File: src/rtl/traffic_controller_param_if.sv
// Lamp/timebase bus between the traffic controller and its surroundings.
// master drives tick/flash/ped_req; slave (the controller) drives lamps and status.
interface traffic_controller_param_if #(
    parameter int CNT_W = 4
);
    logic             tick;
    logic             flash;
    logic             ped_req;
    logic [2:0]       pole1;
    logic [2:0]       pole2;
    logic [CNT_W-1:0] count;
    logic [2:0]       phase;
    logic             walk;

    modport master (
        output tick, flash, ped_req,
        input  pole1, pole2, count, phase, walk
    );

    modport slave (
        input  tick, flash, ped_req,
        output pole1, pole2, count, phase, walk
    );
endinterface

File: src/rtl/traffic_controller_param.sv
// Two-pole intersection controller with all-red clearance and flashing-yellow mode.
// Optional pedestrian green truncation is enabled by defining TRAFFIC_PED_REQ_EN.
//
// state     | meaning
// P2_GREEN  | pole2 green, pole1 red
// P2_YELLOW | pole2 yellow, pole1 red
// CLR_A     | all red after pole2 yellow
// P1_GREEN  | pole1 green, pole2 red
// P1_YELLOW | pole1 yellow, pole2 red
// CLR_B     | all red after pole1 yellow (also the exit path from FLASH)
// FLASH     | both poles blink yellow on count[0]
module traffic_controller_param #(
    parameter int GREEN_TICKS  = 10,
    parameter int YELLOW_TICKS = 4,
    parameter int CLEAR_TICKS  = 2,
    parameter int MIN_GREEN    = 3,
    parameter int CNT_W        = 4
) (
    input logic                         clk_in,
    input logic                         rst_n,
    traffic_controller_param_if.slave   bus
);
    typedef enum logic [2:0] {
        P2_GREEN  = 3'd0,
        P2_YELLOW = 3'd1,
        CLR_A     = 3'd2,
        P1_GREEN  = 3'd3,
        P1_YELLOW = 3'd4,
        CLR_B     = 3'd5,
        FLASH     = 3'd6
    } state_t;

    localparam logic [CNT_W-1:0] G_LAST   = CNT_W'(GREEN_TICKS - 1);
    localparam logic [CNT_W-1:0] Y_LAST   = CNT_W'(YELLOW_TICKS - 1);
    localparam logic [CNT_W-1:0] C_LAST   = CNT_W'(CLEAR_TICKS - 1);
    localparam logic [CNT_W-1:0] MIN_LAST = CNT_W'(MIN_GREEN - 1);

    state_t           r_state, w_state_nxt;
    logic [CNT_W-1:0] r_count, w_count_nxt, w_last;
    logic [2:0]       r_pole1, r_pole2, w_pole1_nxt, w_pole2_nxt;
    logic             w_is_green;
    logic             w_trunc;

    assign w_is_green = (r_state == P2_GREEN) || (r_state == P1_GREEN);

    always_comb begin
        w_last = G_LAST;
        case (r_state)
            P2_YELLOW, P1_YELLOW: w_last = Y_LAST;
            CLR_A, CLR_B:         w_last = C_LAST;
            default:              w_last = G_LAST;
        endcase
    end

    // flash is checked first so it overrides both expiry and truncation
    always_comb begin
        w_state_nxt = r_state;
        w_count_nxt = r_count;
        if (bus.tick) begin
            if (bus.flash) begin
                w_state_nxt = FLASH;
                w_count_nxt = (r_state == FLASH) ? r_count + 1'b1 : '0;
            end else if (r_state == FLASH) begin
                w_state_nxt = CLR_B;
                w_count_nxt = '0;
            end else if ((r_count == w_last) || w_trunc) begin
                w_count_nxt = '0;
                case (r_state)
                    P2_GREEN:  w_state_nxt = P2_YELLOW;
                    P2_YELLOW: w_state_nxt = CLR_A;
                    CLR_A:     w_state_nxt = P1_GREEN;
                    P1_GREEN:  w_state_nxt = P1_YELLOW;
                    P1_YELLOW: w_state_nxt = CLR_B;
                    default:   w_state_nxt = P2_GREEN;
                endcase
            end else begin
                w_count_nxt = r_count + 1'b1;
            end
        end
    end

    always_comb begin
        w_pole1_nxt = 3'b100;
        w_pole2_nxt = 3'b100;
        case (w_state_nxt)
            P2_GREEN:  w_pole2_nxt = 3'b001;
            P2_YELLOW: w_pole2_nxt = 3'b010;
            P1_GREEN:  w_pole1_nxt = 3'b001;
            P1_YELLOW: w_pole1_nxt = 3'b010;
            FLASH: begin
                w_pole1_nxt = w_count_nxt[0] ? 3'b000 : 3'b010;
                w_pole2_nxt = w_count_nxt[0] ? 3'b000 : 3'b010;
            end
            default: ;
        endcase
    end

    always_ff @(posedge clk_in) begin
        if (!rst_n) begin
            r_state <= P2_GREEN;
            r_count <= '0;
            r_pole1 <= 3'b100;
            r_pole2 <= 3'b001;
        end else begin
            r_state <= w_state_nxt;
            r_count <= w_count_nxt;
            r_pole1 <= w_pole1_nxt;
            r_pole2 <= w_pole2_nxt;
        end
    end

`ifdef TRAFFIC_PED_REQ_EN
    logic r_ped_pending, w_ped_pending_nxt;
    logic r_walk_due, w_walk_due_nxt;
    logic r_walk, w_walk_nxt;

    assign w_trunc = w_is_green && r_ped_pending && (r_count >= MIN_LAST);

    // a press on the CLR entry edge survives so it arms the next green
    always_comb begin
        w_ped_pending_nxt = r_ped_pending | bus.ped_req;
        w_walk_due_nxt    = r_walk_due;
        w_walk_nxt        = r_walk;
        if (bus.tick) begin
            if (bus.flash && (r_state != FLASH)) begin
                w_ped_pending_nxt = 1'b0;
                w_walk_due_nxt    = 1'b0;
                w_walk_nxt        = 1'b0;
            end else if (w_state_nxt != r_state) begin
                w_walk_nxt = 1'b0;
                if (w_trunc) begin
                    w_walk_due_nxt = 1'b1;
                end
                if ((w_state_nxt == CLR_A) || (w_state_nxt == CLR_B)) begin
                    w_walk_nxt        = r_walk_due;
                    w_walk_due_nxt    = 1'b0;
                    w_ped_pending_nxt = bus.ped_req;
                end
            end
        end
    end

    always_ff @(posedge clk_in) begin
        if (!rst_n) begin
            r_ped_pending <= 1'b0;
            r_walk_due    <= 1'b0;
            r_walk        <= 1'b0;
        end else begin
            r_ped_pending <= w_ped_pending_nxt;
            r_walk_due    <= w_walk_due_nxt;
            r_walk        <= w_walk_nxt;
        end
    end

    assign bus.walk = r_walk;
`else
    logic w_unused_ped;

    assign w_trunc      = 1'b0;
    assign w_unused_ped = bus.ped_req;
    assign bus.walk     = 1'b0;
`endif

    assign bus.pole1 = r_pole1;
    assign bus.pole2 = r_pole2;
    assign bus.count = r_count;
    assign bus.phase = r_state;
endmodule

File: src/flat_wrapper.sv
// flat-port wrapper written by rule: the top's interface ports become plain ports
module traffic_controller_param_flat 
#(
    parameter int GREEN_TICKS  = 10,
    parameter int YELLOW_TICKS = 4,
    parameter int CLEAR_TICKS  = 2,
    parameter int MIN_GREEN    = 3,
    parameter int CNT_W        = 4
)
  (clk_in, rst_n, bus_tick, bus_flash, bus_ped_req, bus_pole1, bus_pole2, bus_count, bus_phase, bus_walk);
  traffic_controller_param_if #(.CNT_W(CNT_W)) bus_i ();
  input logic clk_in;
  input logic rst_n;
  input wire logic [$bits(bus_i.tick)-1:0] bus_tick;
  input wire logic [$bits(bus_i.flash)-1:0] bus_flash;
  input wire logic [$bits(bus_i.ped_req)-1:0] bus_ped_req;
  output wire logic [$bits(bus_i.pole1)-1:0] bus_pole1;
  output wire logic [$bits(bus_i.pole2)-1:0] bus_pole2;
  output wire logic [$bits(bus_i.count)-1:0] bus_count;
  output wire logic [$bits(bus_i.phase)-1:0] bus_phase;
  output wire logic [$bits(bus_i.walk)-1:0] bus_walk;
  assign bus_i.tick = bus_tick;
  assign bus_i.flash = bus_flash;
  assign bus_i.ped_req = bus_ped_req;
  assign bus_pole1 = bus_i.pole1;
  assign bus_pole2 = bus_i.pole2;
  assign bus_count = bus_i.count;
  assign bus_phase = bus_i.phase;
  assign bus_walk = bus_i.walk;
  traffic_controller_param #(.GREEN_TICKS(GREEN_TICKS), .YELLOW_TICKS(YELLOW_TICKS), .CLEAR_TICKS(CLEAR_TICKS), .MIN_GREEN(MIN_GREEN), .CNT_W(CNT_W)) u_core (.clk_in(clk_in), .rst_n(rst_n), .bus(bus_i));
endmodule
File: config.mk
export PLATFORM = asap7
export DESIGN_NAME = traffic_controller_param_flat
export DESIGN_NICKNAME = d
export VERILOG_FILES = /design/src/rtl/traffic_controller_param_if.sv /design/src/rtl/traffic_controller_param.sv /design/src/flat_wrapper.sv
export SDC_FILE = /design/constraint.sdc
export NUM_CORES = 1
export LEC_CHECK = 0
export ABC_AREA = 1
export CAP_MARGIN = 20
export CORE_MARGIN = 1
export CORE_UTILIZATION = 62
export CORNER = BC
export CTS_BUF_LIST = BUFx4_ASAP7_75t_R BUFx8_ASAP7_75t_R
export CTS_CLUSTER_DIAMETER = 15
export DETAILED_ROUTE_END_ITERATION = 6
export DONT_BUFFER_PORTS = 1
export GPL_TIMING_DRIVEN = 0
export PLACE_DENSITY = 0.9
export SYNTH_ARGS = -nofsm -noshare
export SYNTH_HDL_FRONTEND = slang
export SYNTH_SLANG_ARGS = --single-unit
File: constraint.sdc
# times in ps, capacitances in fF
create_clock -name clk_in -period 370 [get_ports clk_in]
set_input_delay 37 -clock clk_in [delete_from_list [all_inputs] [get_ports clk_in]]
set_output_delay 37 -clock clk_in [all_outputs]
set_load 1 [all_outputs]
Yosys cells after proc, flatten, opt, wreduce, memory -nomap -nowiden
Cells that the tools add are included.

Muxes and demuxes: 14. Eq/ne operators: 11. Reduce and logical (&&, ||, !) cells: 4. Add/subtract/negate cells: 1.

Operator list (number): 3-bit case mux with 3 select lines (2); 4-bit 2-to-1 mux (4); 3-bit == test (second input constant) (5); 3-bit case mux with 5 select lines (1); 3-bit 2-to-1 mux (4); 3-bit by 2-bit == test with 1-bit output (second input constant) (3); 4-bit case mux with 2 select lines (1); 3-bit by 1-bit == test with 1-bit output (second input constant) (2); 3-bit logical NOT (2); 4-bit by 1-bit adder with 4-bit output (second input constant) (1); 4-bit == test (1); 2-bit OR reduction (2); 2-bit 2-to-1 mux (1); 1-bit 2-to-1 mux (1).

Register bits after elaboration: 13.

Longest topological paths before layout
Gate-level depths: netlist (run 1).

Depth after elaboration: 10. Depth in mapped cells: 12.

Least setup slack after synthesis (run 1)
OpenSTA, ideal clock, no wires.

Path kind: register -> register. Start point: register u_core.r_state[1], in the netlist u_core.bus.phase[1]. End point: register u_core.r_pole1[2], in the netlist u_core.bus.pole1[2]. Data arrival time: 192.6 ps. Data required time: 354.8 ps. Stages on the path, launching flop included: 12. Buffers on the path: 1. Setup slack: 162.2 ps. Clock period less this slack: 207.8 ps. Cell sequence: DFFHQNx1 -> BUFx6f -> XOR2x1 -> NAND2x1 -> AOI21x1 -> NAND3x1 -> AOI21x1 -> NOR2x2 -> INVx2 -> NAND2x1 -> INVx1 -> OAI21x1.

Word-level cells in the longest chain between the ends: 10. Elaborated cells on any way between the ends: 20. Classes of those cells: 10 x eq/ne; 7 x mux; 3 x reduce/logical.

Ends and longest elaborated chain: start, declared (RTL line traffic_controller_param.sv:38) `state_t r_state, w_state_nxt;`; start signal, assigned (RTL line traffic_controller_param.sv:105) `r_state <= w_state_nxt;`; 3-bit == test, or another cell as far along (RTL line traffic_controller_param.sv:48) `case (r_state)`; 2-bit OR reduction (RTL line traffic_controller_param.sv:48); 4-bit case mux with 2 select lines (RTL line traffic_controller_param.sv:48); 4-bit == test (RTL line traffic_controller_param.sv:66) `end else if ((r_count == w_last) || w_trunc) begin`; 3-bit 2-to-1 mux (RTL line traffic_controller_param.sv:66); 3-bit 2-to-1 mux (RTL line traffic_controller_param.sv:63) `end else if (r_state == FLASH) begin`; 3-bit 2-to-1 mux (RTL line traffic_controller_param.sv:60) `if (bus.flash) begin`; 3-bit 2-to-1 mux * (RTL line traffic_controller_param.sv:59) `if (bus.tick) begin`; 3-bit == test / 3-bit by 2-bit == test with 1-bit output (equally long branches) (RTL line traffic_controller_param.sv:85) `case (w_state_nxt)`; 3-bit case mux with 3 select lines * (RTL line traffic_controller_param.sv:85); end signal, assigned (RTL line traffic_controller_param.sv:107) `r_pole1 <= w_pole1_nxt;`; end, declared (RTL line traffic_controller_param.sv:40) `logic [2:0] r_pole1, r_pole2, w_pole1_nxt, w_pole2_nxt;`.

Mark *: on every way between the ends. The rest lies on a longest branch, timed or not. A chain may end at the register's enable or synchronous reset.

Final worst setup path (run 1)
Start point: register u_core.r_state[0], in the netlist u_core.bus.phase[0]. End point: register u_core.r_pole1[2], in the netlist u_core.bus.pole1[2].

The elaborated chain is that of the path after synthesis.

==> results of run 1 <==
-- stage by stage --
stage	utilization (%)	std cells
after global placement	71.12	155
after detailed placement	71.12	155
after CTS	72.97	159
final	72.97	159
after global routing	72.97	159
after floorplan	-	121
-- cells in the final DEF, fill, tap and decap left out, types with 2 or more instances in the layout --
cell type,synthesis,final
AND2x2,5,5
AND3x1,4,4
AO21x1,3,3
AOI21x1,11,11
BUFx2,2,2
BUFx4,0,4
BUFx6f,3,3
DFFHQNx1,13,13
INVx1,18,18
INVx2,5,5
NAND2x1,8,8
NAND2x2,2,2
NAND3x1,6,6
NOR2x1,8,8
NOR2x2,4,4
NOR3x1,2,2
OAI21x1,8,8
XOR2x2,4,4
-- synth_stat cells, types with 3 or more instances --
cell and number:
OAI21x1 8, NAND3x1 6, XOR2x2 4, AOI21x1 11
BUFx6f 3, AND3x1 4, NOR2x1 8, NAND2x1 8
INVx1 18, INVx2 5, NOR2x2 4, AND2x2 5
AO21x1 3, DFFHQNx1 13
-- final timing paths --
path | start | to | slack (ps) | depth (start not counted)
max | u_core.bus.phase[0] | u_core.bus.pole1[2] | 152 | 12
min | rst_n | u_core.bus.pole1[2] | 12 | 2
max reg2reg | u_core.bus.phase[0] | u_core.bus.pole1[2] | 152 | 12
min reg2reg | u_core.bus.count[2] | u_core.bus.count[2] | 69 | 2
-- flip-flops by register name, indices dropped and copies added (netlist names) --
name and flops:
u_core.bus.pole2 3, u_core.bus.phase 3, u_core.bus.count 4, u_core.bus.pole1 3
-- final cells by class --
cell class | count | area [µm²] | share of cell area (%)
clock buffer | 4 | 0.4082 | 2.536
sequential | 13 | 3.791 | 23.55
tap | 34 | 0.9914 | 6.159
tie | 1 | 0.04374 | 0.2717
buffer | 6 | 0.6707 | 4.167
inverter | 25 | 1.239 | 7.699
multi-input combinational | 76 | 8.952 | 55.62
-- layer usage --
metal	global-route usage, %	share of wire, %	up-vias
M1	-	-	380
M2	12.22	37	483
M3	13.16	52	39
M4	2.401	7.4	13
M5	2.452	3.7	0
M6	0	0	0
M7	0	0	-
-- logic make-up (layout without fill, tap and decap cells) --
kind of cell | after synthesis | count (layout) | share of synthesized area, %
AOI/OAI and AO/OA | 26 | 26 | 20.54
xor gates and xnor gates | 7 | 7 | 7.837
buffers and inverters | 31 | 35 | 13.00
DFF | 13 | 13 | 25.79
other | 1 | 1 | 0.2976
and+or+nand+nor | 43 | 43 | 32.54
-- critical path, stage by stage (launching register included) --
cell      delay, ps
DFFHQNx1         39
BUFx6f           20
AND2x4           18
INVx3             6
NAND2x1          10
AOI21x1          19
NAND3x1          20
AOI21x1          12
NOR2x2           15
INVx2            11
NAND2x1          16
INVx1            10
OAI21x1           9
-- power by group --
part	switching (mW)	internal (mW)
combinational	0.0250	0.0152
clock	0.0167	0.0257
sequential	0.00167	0.0573
total	0.0434	0.0982
==> impl_results.md, run 1 <==
- Io pins: 19
- Synthesized cell area: 14.70 µm²
- Slew headroom: 84.10%
- Hold crit path type: primary input to register
- RSZ-0062 raised after global routing: false
- Layout cell share with drive strength beyond 1: 29.60%
- Vias in the first global route: 933
- GRT overflow: 0
- Slew Viols, Final: 0
- # clock sinks: 13
- Critical-path maximum fanout: 10
- Port-buffer cells: 0
- Final hold slack: 12.49 ps
- Worst Tran Pin Value: 50.88 ps
- Synth Warn #: 1
- Cts hold-fix bufs: 0
- Std cell rows: 17
- Vias per std cell: 5.755
- Synthesized flop and latch total: 13
- Finish-stage setup viols: 0
- H-tree depth: 1
- Hold Violations, Final: 0
- Avg Inst Size Synth: 0.1215 µm²
- Cts repair resizes: 0
- Crit Path Class: register to register
- M2 wire length: 79 µm
- Fin crit share: 58.88%
- Worst Skew: 1.110 ps
- Wire length on M3: 112 µm
- Peak supply drop: 3.129 mV
- Nets: 131
- Element type at the critical path end: register
- Syn_nets: 126
- Clock transition at path regs: 12 ps
- Fillers: 120
- Leak pwr: 10.15 nW
- CORE AREA: 22.06 µm²
- Seq/Total Area, Yosys: 25.79%
- DR vias: 915
- Max Cap Violations: 0
- Cell count after synthesis: 121
- TritonCTS clock tree: done
- Area contributors post-synth: DFFHQNx1 26%, AOI21x1 8.7%, NAND3x1 6.5%, OAI21x1 6.3%, INVx1 5.4%
- Crit path launch type: register
- Power, Total: 0.1416 mW
- Clock Latency Late Sink: 36 ps
- Total wire length: 216 µm
- Largest area contributor in the netlist: DFFHQNx1
- Top FF cell, synth: DFFHQNx1
- Starting DRT DRC Count: 5
- Routed Antenna Nets: 0
- Async SR Flop Fraction: 0%
- Die area: 47.17 µm²
- Drt wl/cell: 1.358 µm
- Finished Cell Area: 16.10 µm²
- PD cells: 8796 nW/µm²
- Die W: 6.868 µm
- Yosys cell types: 32
- Wire length on M4: 16 µm
- Post-route minimum period: 217.9 ps
- ANT cells: 0
- Clock root cell: BUFx4
- Drc violations: 0
- Clock buffer depth: 2
- Area Growth Syn to Fin: 9.521%
- Largest net degree at the start of global routing: 11
- GRT Total Usage: 6.233%
- Placer Congestion: 0.4766
- DP Worst Slack: 149.5 ps
- Hpwl dp: 184.8 µm
- Critical Path AT: 246 ps
- First-pass GRT wire length: 383 µm
- Fin worst setup slack: 152.1 ps
- Fmax: 4590 MHz
- 1st-pass router iterations: 4
- Post-CTS Setup Bufs: 0
- Num CTS Buffers: 3
- Initial Util: 66.62%
- Status: finished clean
- CP required: 398 ps
- Setup tns final: 0 ps
- Area after DPL: 15.69 µm²
- Yosys top cell area share: 25.79%
- Die H: 6.868 µm
Note: power is estimated with default switching activity, not from simulation.
==> run 2, diff against run 1 <==
==> constraint.sdc (replaced) <==
# times in ps, capacitances in fF
create_clock -name clk_in -period 225 [get_ports clk_in]
set_input_delay 22.5 -clock clk_in [delete_from_list [all_inputs] [get_ports clk_in]]
set_output_delay 22.5 -clock clk_in [all_outputs]
set_load 1 [all_outputs]
==> run 2 against run 1 <==
- clock power increased by 64%
- count of clock-buffer cells in the layout unchanged
- maximum frequency is 0.83% higher
- largest power group unchanged
- critical endpoint unchanged
- register-to-register slack worse by 140 ps
- setup slack worse by 140 ps
- clock skew is 0.092 ps higher
- largest cell class unchanged
==> impl_results.md, run 2 (same netlist as run 1, synthesis figures left out) <==
- Status: finished clean
- Area after DPL: 15.69 µm²
- Fmax: 4628 MHz
- Crit Path Class: register to register
- Crit path launch type: register
- CP required: 253 ps
- Port-buffer cells: 0
- Initial Util: 66.62%
- Io pins: 19
- Fillers: 118
- Commonest non-fill, non-tap cell in the layout: INVx1
- PD cells: 14,310 nW/µm²
- Largest net degree at the start of global routing: 11
- Worst Tran Pin Value: 51.40 ps
- Nets: 134
- Reg2reg end: u_core.bus.pole1[2]
- ANT cells: 0
- Starting DRT DRC Count: 6
- Leak pwr: 10.40 nW
- H-tree depth: 1
- Num CTS Buffers: 3
- # clock sinks: 13
- Hold crit path type: primary input to register
- Clock Latency Late Sink: 36 ps
- Max Cap Violations: 0
- Setup tns final: 0 ps
- Finished Cell Area: 16.39 µm²
- Flop-to-flop setup slack: 9 ps
- Finish-stage setup viols: 0
- Power, Total: 0.2344 mW
- Area Growth Syn to Fin: 11.51%
- First-pass GRT wire length: 383 µm
- Die area: 47.17 µm²
- Slew headroom: 83.94%
- Placer Congestion: 0.4766
- Drt wl/cell: 1.352 µm
- Clock root cell: BUFx4
- Hold Violations, Final: 0
- Slew Viols, Final: 0
- R2R Path Start: u_core.bus.phase[0]
- Critical-path maximum fanout: 10
- Commonest non-fill, non-tap cells in the layout: 18 x INVx1, 13 x DFFHQNx1, 11 x AOI21x1, 8 x OAI21x1, 8 x NOR2x1
- Vias per std cell: 5.642
- Element type at the critical path end: register
- Max reg flops: 4
- CP startpoint: u_core.bus.phase[0]
- CORE AREA: 22.06 µm²
- Hpwl dp: 184.8 µm
- DR vias: 914
- TritonCTS clock tree: done
- Total wire length: 219 µm
- Post-route minimum period: 216.1 ps
- GRT Total Usage: 6.233%
- Drc violations: 0
- Std cell rows: 17
- Vias in the first global route: 940
- Worst Skew: 1.203 ps
- Reg2reg path depth: 12
- Die H: 6.868 µm
- Clock transition at path regs: 12 ps
- Die W: 6.868 µm
- GRT overflow: 0
- Peak supply drop: 5.156 mV
- Clock buffer depth: 2
- Fin crit share: 96.03%
- Routed Antenna Nets: 0
- 1st-pass router iterations: 3
- Critical Path AT: 245 ps
- Layout cell share with drive strength beyond 1: 32.03%
- Worst setup path endpoint: u_core.bus.pole1[2]
run 2: cell count changes in the layout (fill, tap and decap cells not counted), sizes merged:
cell and delta:
BUF +3
run 2: layout make-up:
type,instances,area [µm²],area share [%]
Inverter,25,1.239,7.562
Tie cell,1,0.04374,0.2669
Buffer,6,0.6707,4.093
Tap cell,34,0.9914,6.050
Sequential cell,13,3.791,23.13
Multi-Input combinational cell,76,9.010,54.98
Clock buffer,4,0.4082,2.491
Timing Repair Buffer,3,0.2333,1.423
run 2: critical path, stage by stage (launching register included):
cell and delay (ps):
DFFHQNx1 39, BUFx6f 20, AND2x4 18, INVx3 6, NAND2x1 10, AOI21x1 18
NAND3x1 21, AOI21x1 12, NOR2x2 15, INVx2 13, NAND2x2 13, INVx1 9
OAI21x1 9
run 2: what timing repair did:
action | in CTS | in global routing
resized for setup | 0 | 1
setup buffers | 0 | 1
endpoints found under the setup margin | 0 | 2
endpoints found under the hold margin | 2 | 0
hold buffers | 2 | 0
run 2: per-layer routing:
layer	global-route usage [%]	wire [µm]	vias to the layer above
M3	13.16	114	39
M4	2.401	16	13
M1	-	-	386
M7	0	0	-
M6	0	0	0
M5	2.452	7	0
M2	12.22	80	476
run 2: worst min-delay path by stage:
stage / start / cells past startpoint / slack, ps / to
finish: bus_tick / 3 / 2 / u_core.bus.phase[2]
global route: bus_tick / 3 / 2 / u_core.bus.phase[2]
CTS: bus_tick / 3 / 2 / u_core.bus.phase[2]
detailed placement: rst_n / 2 / 37 / u_core.bus.pole1[2]
global placement: rst_n / 2 / 36 / u_core.bus.pole1[2]
floorplan: rst_n / 2 / 35 / u_core.bus.pole1[2]
run 2: stage by stage:
| stage | setup WS, ps | instances | utilization [%] | hold WS, ps |
|---|---|---|---|---|
| after floorplan | 17.20 | 121 | - | 34.68 |
| after global placement | 8.532 | 155 | 71.12 | 36.50 |
| after detailed placement | 4.503 | 155 | 71.12 | 36.73 |
| after CTS | 8.120 | 161 | 73.63 | 1.979 |
| after global routing | -0.02243 | 162 | 74.29 | 2.461 |
| final | 8.935 | 162 | 74.29 | 2.170 |
run 2: report_power, final:
part,switching [mW],internal (mW)
combinational,0.0418,0.0262
clock,0.0273,0.0422
sequential,0.00277,0.0942
total,0.0718,0.163
==> run 3, diff against run 2 <==
==> constraint.sdc (replaced) <==
# times in ps, capacitances in fF
create_clock -name clk_in -period 210 [get_ports clk_in]
set_input_delay 21 -clock clk_in [delete_from_list [all_inputs] [get_ports clk_in]]
set_output_delay 21 -clock clk_in [all_outputs]
set_load 1 [all_outputs]
==> run 3 against run 2 <==
- the flow now finishes with violations (setup timing)
- sequential cell count is the same
- die area is the same
- critical path depth shrank 2
- worst hold slack gained 4.6 ps
- non-clock buffer count grew 11
- register-to-register slack lost 11 ps
- clock power grew 7.3%
- sequential share of layout area shrank 1.8 points
- clock skew shrank 0.084 ps
- via count grew 7.7%
- wire length grew 12%
- combinational power grew 26%
- largest power group unchanged
- highest routed layer unchanged
==> impl_results.md, run 3 (same netlist as run 1, synthesis figures left out) <==
- Status: complete, but fails checks
- Failing checks: setup timing
- Fin worst setup slack: -2.194 ps
- Multi-input gate area: 9.317 µm²
- Std cell rows: 17
- # clock sinks: 13
- DR vias: 984
- Routed Antenna Nets: 0
- PD cells: 14,880 nW/µm²
- Critical-path maximum fanout: 6
- Clock transition at path regs: 12 ps
- Layout cell share with drive strength beyond 1: 41.01%
- Hold EP: u_core.bus.count[1]
- Hold crit path type: primary input to register
- Clock root cell: BUFx4
- Crit-path most repeated cell: OAI21x1
- Die area: 47.17 µm²
- Hold Startpoint: bus_tick
- Die H: 6.868 µm
- 1st-pass router iterations: 3
- Max Cap Violations: 0
- Power, Total: 0.2640 mW
- Largest net degree at the start of global routing: 10
- Critical path buffers and inverters: 2
- CP required: 239 ps
- Storage element area: 3.791 µm²
- M2 wire length: 86 µm
- Fillers: 113
- RSZ-0062 raised after global routing: true
- Reg2reg path depth: 10
- Area Growth Syn to Fin: 20.73%
- Fmax: 4713 MHz
- H-tree depth: 1
- Area after DPL: 15.69 µm²
- Crit path depth: 10
- Setup tns final: -2.537 ps
- Delay-heaviest family, CP: compound AO/OA/AOI/OAI gates
- Commonest non-fill, non-tap cell in the layout: INVx1
- Die W: 6.868 µm
- Finish-stage setup viols: 2
- Hpwl dp: 184.8 µm
- Wire length on M3: 133 µm
- Total wire length: 246 µm
- Wire length on M4: 18 µm
- Peak supply drop: 5.440 mV
- Vias per std cell: 5.688
- Drt wl/cell: 1.422 µm
- Leak pwr: 11.90 nW
- Num CTS Buffers: 3
- Fin crit share: 101.0%
- Commonest non-fill, non-tap cells in the layout: 17 x INVx1, 13 x DFFHQNx1, 11 x BUFx3, 11 x AOI21x1, 8 x OAI21x1
- Final hold slack: 6.792 ps
- TritonCTS clock tree: done
- CP cell instances: BUFx6f -> XNOR2x2 -> OAI21x1 -> NAND2x2 -> NAND2x2 -> OAI21x1 -> OAI21x1 -> INVx1 -> AND3x1 -> OAI21x1
- GRT Total Usage: 6.534%
- Port-buffer cells: 0
- Critical Path AT: 241 ps
- Element type at the critical path end: register
- Flop-to-flop setup slack: -2 ps
- Worst Skew: 1.118 ps
- Slew headroom: 84.13%
- DR top layer: M5
- Io pins: 19
- Nets: 145
- Crit path max-delay cell type: DFFHQNx1
- Clock Latency Late Sink: 36 ps
- R2R Path Start: u_core.bus.phase[0]
- Post-route minimum period: 212.2 ps
- Finished Cell Area: 17.74 µm²
- CORE AREA: 22.06 µm²
- Reg2reg end: u_core.bus.pole1[2]
- Starting DRT DRC Count: 4
- Max reg flops: 4
- Initial Util: 66.62%
- DP Worst Slack: -10.50 ps
- Crit Path Class: register to register
- GRT overflow: 0
- Vias in the first global route: 996
- Drc violations: 0
- Slew Viols, Final: 0
- ANT cells: 0
- First-pass GRT wire length: 404 µm
- Placer Congestion: 0.4766
- Clock buffer depth: 2
- Max incr delay on CP: 42 ps
- WHS Path Cells: 3
- Hold Violations, Final: 0
- Crit path launch type: register
- Worst Tran Pin Value: 50.77 ps
## run 3: cell type report
cell class                 instances  area share [%]
tap                               34           5.587
inverter                          25           7.231
sequential                        13           21.36
multi-input combinational         76           52.51
tie                                1          0.2465
buffer                             6           3.780
clock buffer                       4           2.301
timing repair buffer              14           6.984
## run 3: layer usage
metal / GRT usage (%) / vias to the layer above
M7: 0 / -
M6: 0 / 0
M5: 2.539 / 0
M4: 2.401 / 13
M3: 13.75 / 47
M2: 13.00 / 517
M1: - / 407
## run 3: timing repair
action,4_1_cts,5_1_grt
hold endpoints to repair,2,0
pin swaps,11,9
setup buffers,4,7
hold buffers,2,0
gates cloned,1,0
endpoints found under the setup margin,5,6
resized for setup,7,1
## run 3: worst register-to-register path, stage by stage, from the launching register on
cell and delay (ps):
DFFHQNx1 42, BUFx6f 18, XNOR2x2 26, OAI21x1 13, NAND2x2 14, NAND2x2 14
OAI21x1 9, OAI21x1 28, INVx1 17, AND3x1 16, OAI21x1 8
## run 3: power by group
group,internal (mW),total [mW],switching (mW),leakage (nW)
Combinational,0.0354,0.0854,0.0500,9.52
Sequential,0.101,0.104,0.00304,2.07
Clock,0.0453,0.0746,0.0293,0.304
Total,0.182,0.264,0.0824,11.9
## run 3: worst max path at each step
stage                                     end                 from  slack [ps]
after global routing      u_core.bus.pole1[2]  u_core.bus.phase[0]          -9
after global placement    u_core.bus.pole1[2]  u_core.bus.phase[0]          -6
after floorplan           u_core.bus.pole1[2]  u_core.bus.phase[1]           2
after CTS                 u_core.bus.pole2[2]  u_core.bus.phase[0]          -2
final                     u_core.bus.pole1[2]  u_core.bus.phase[0]          -2
after detailed placement  u_core.bus.pole1[2]  u_core.bus.phase[0]         -10
## run 3: stage by stage
stage	util, %	std cells
after floorplan	-	121
after global placement	71.12	155
after detailed placement	71.12	155
after CTS	77.40	166
after global routing	80.44	173
final	80.44	173
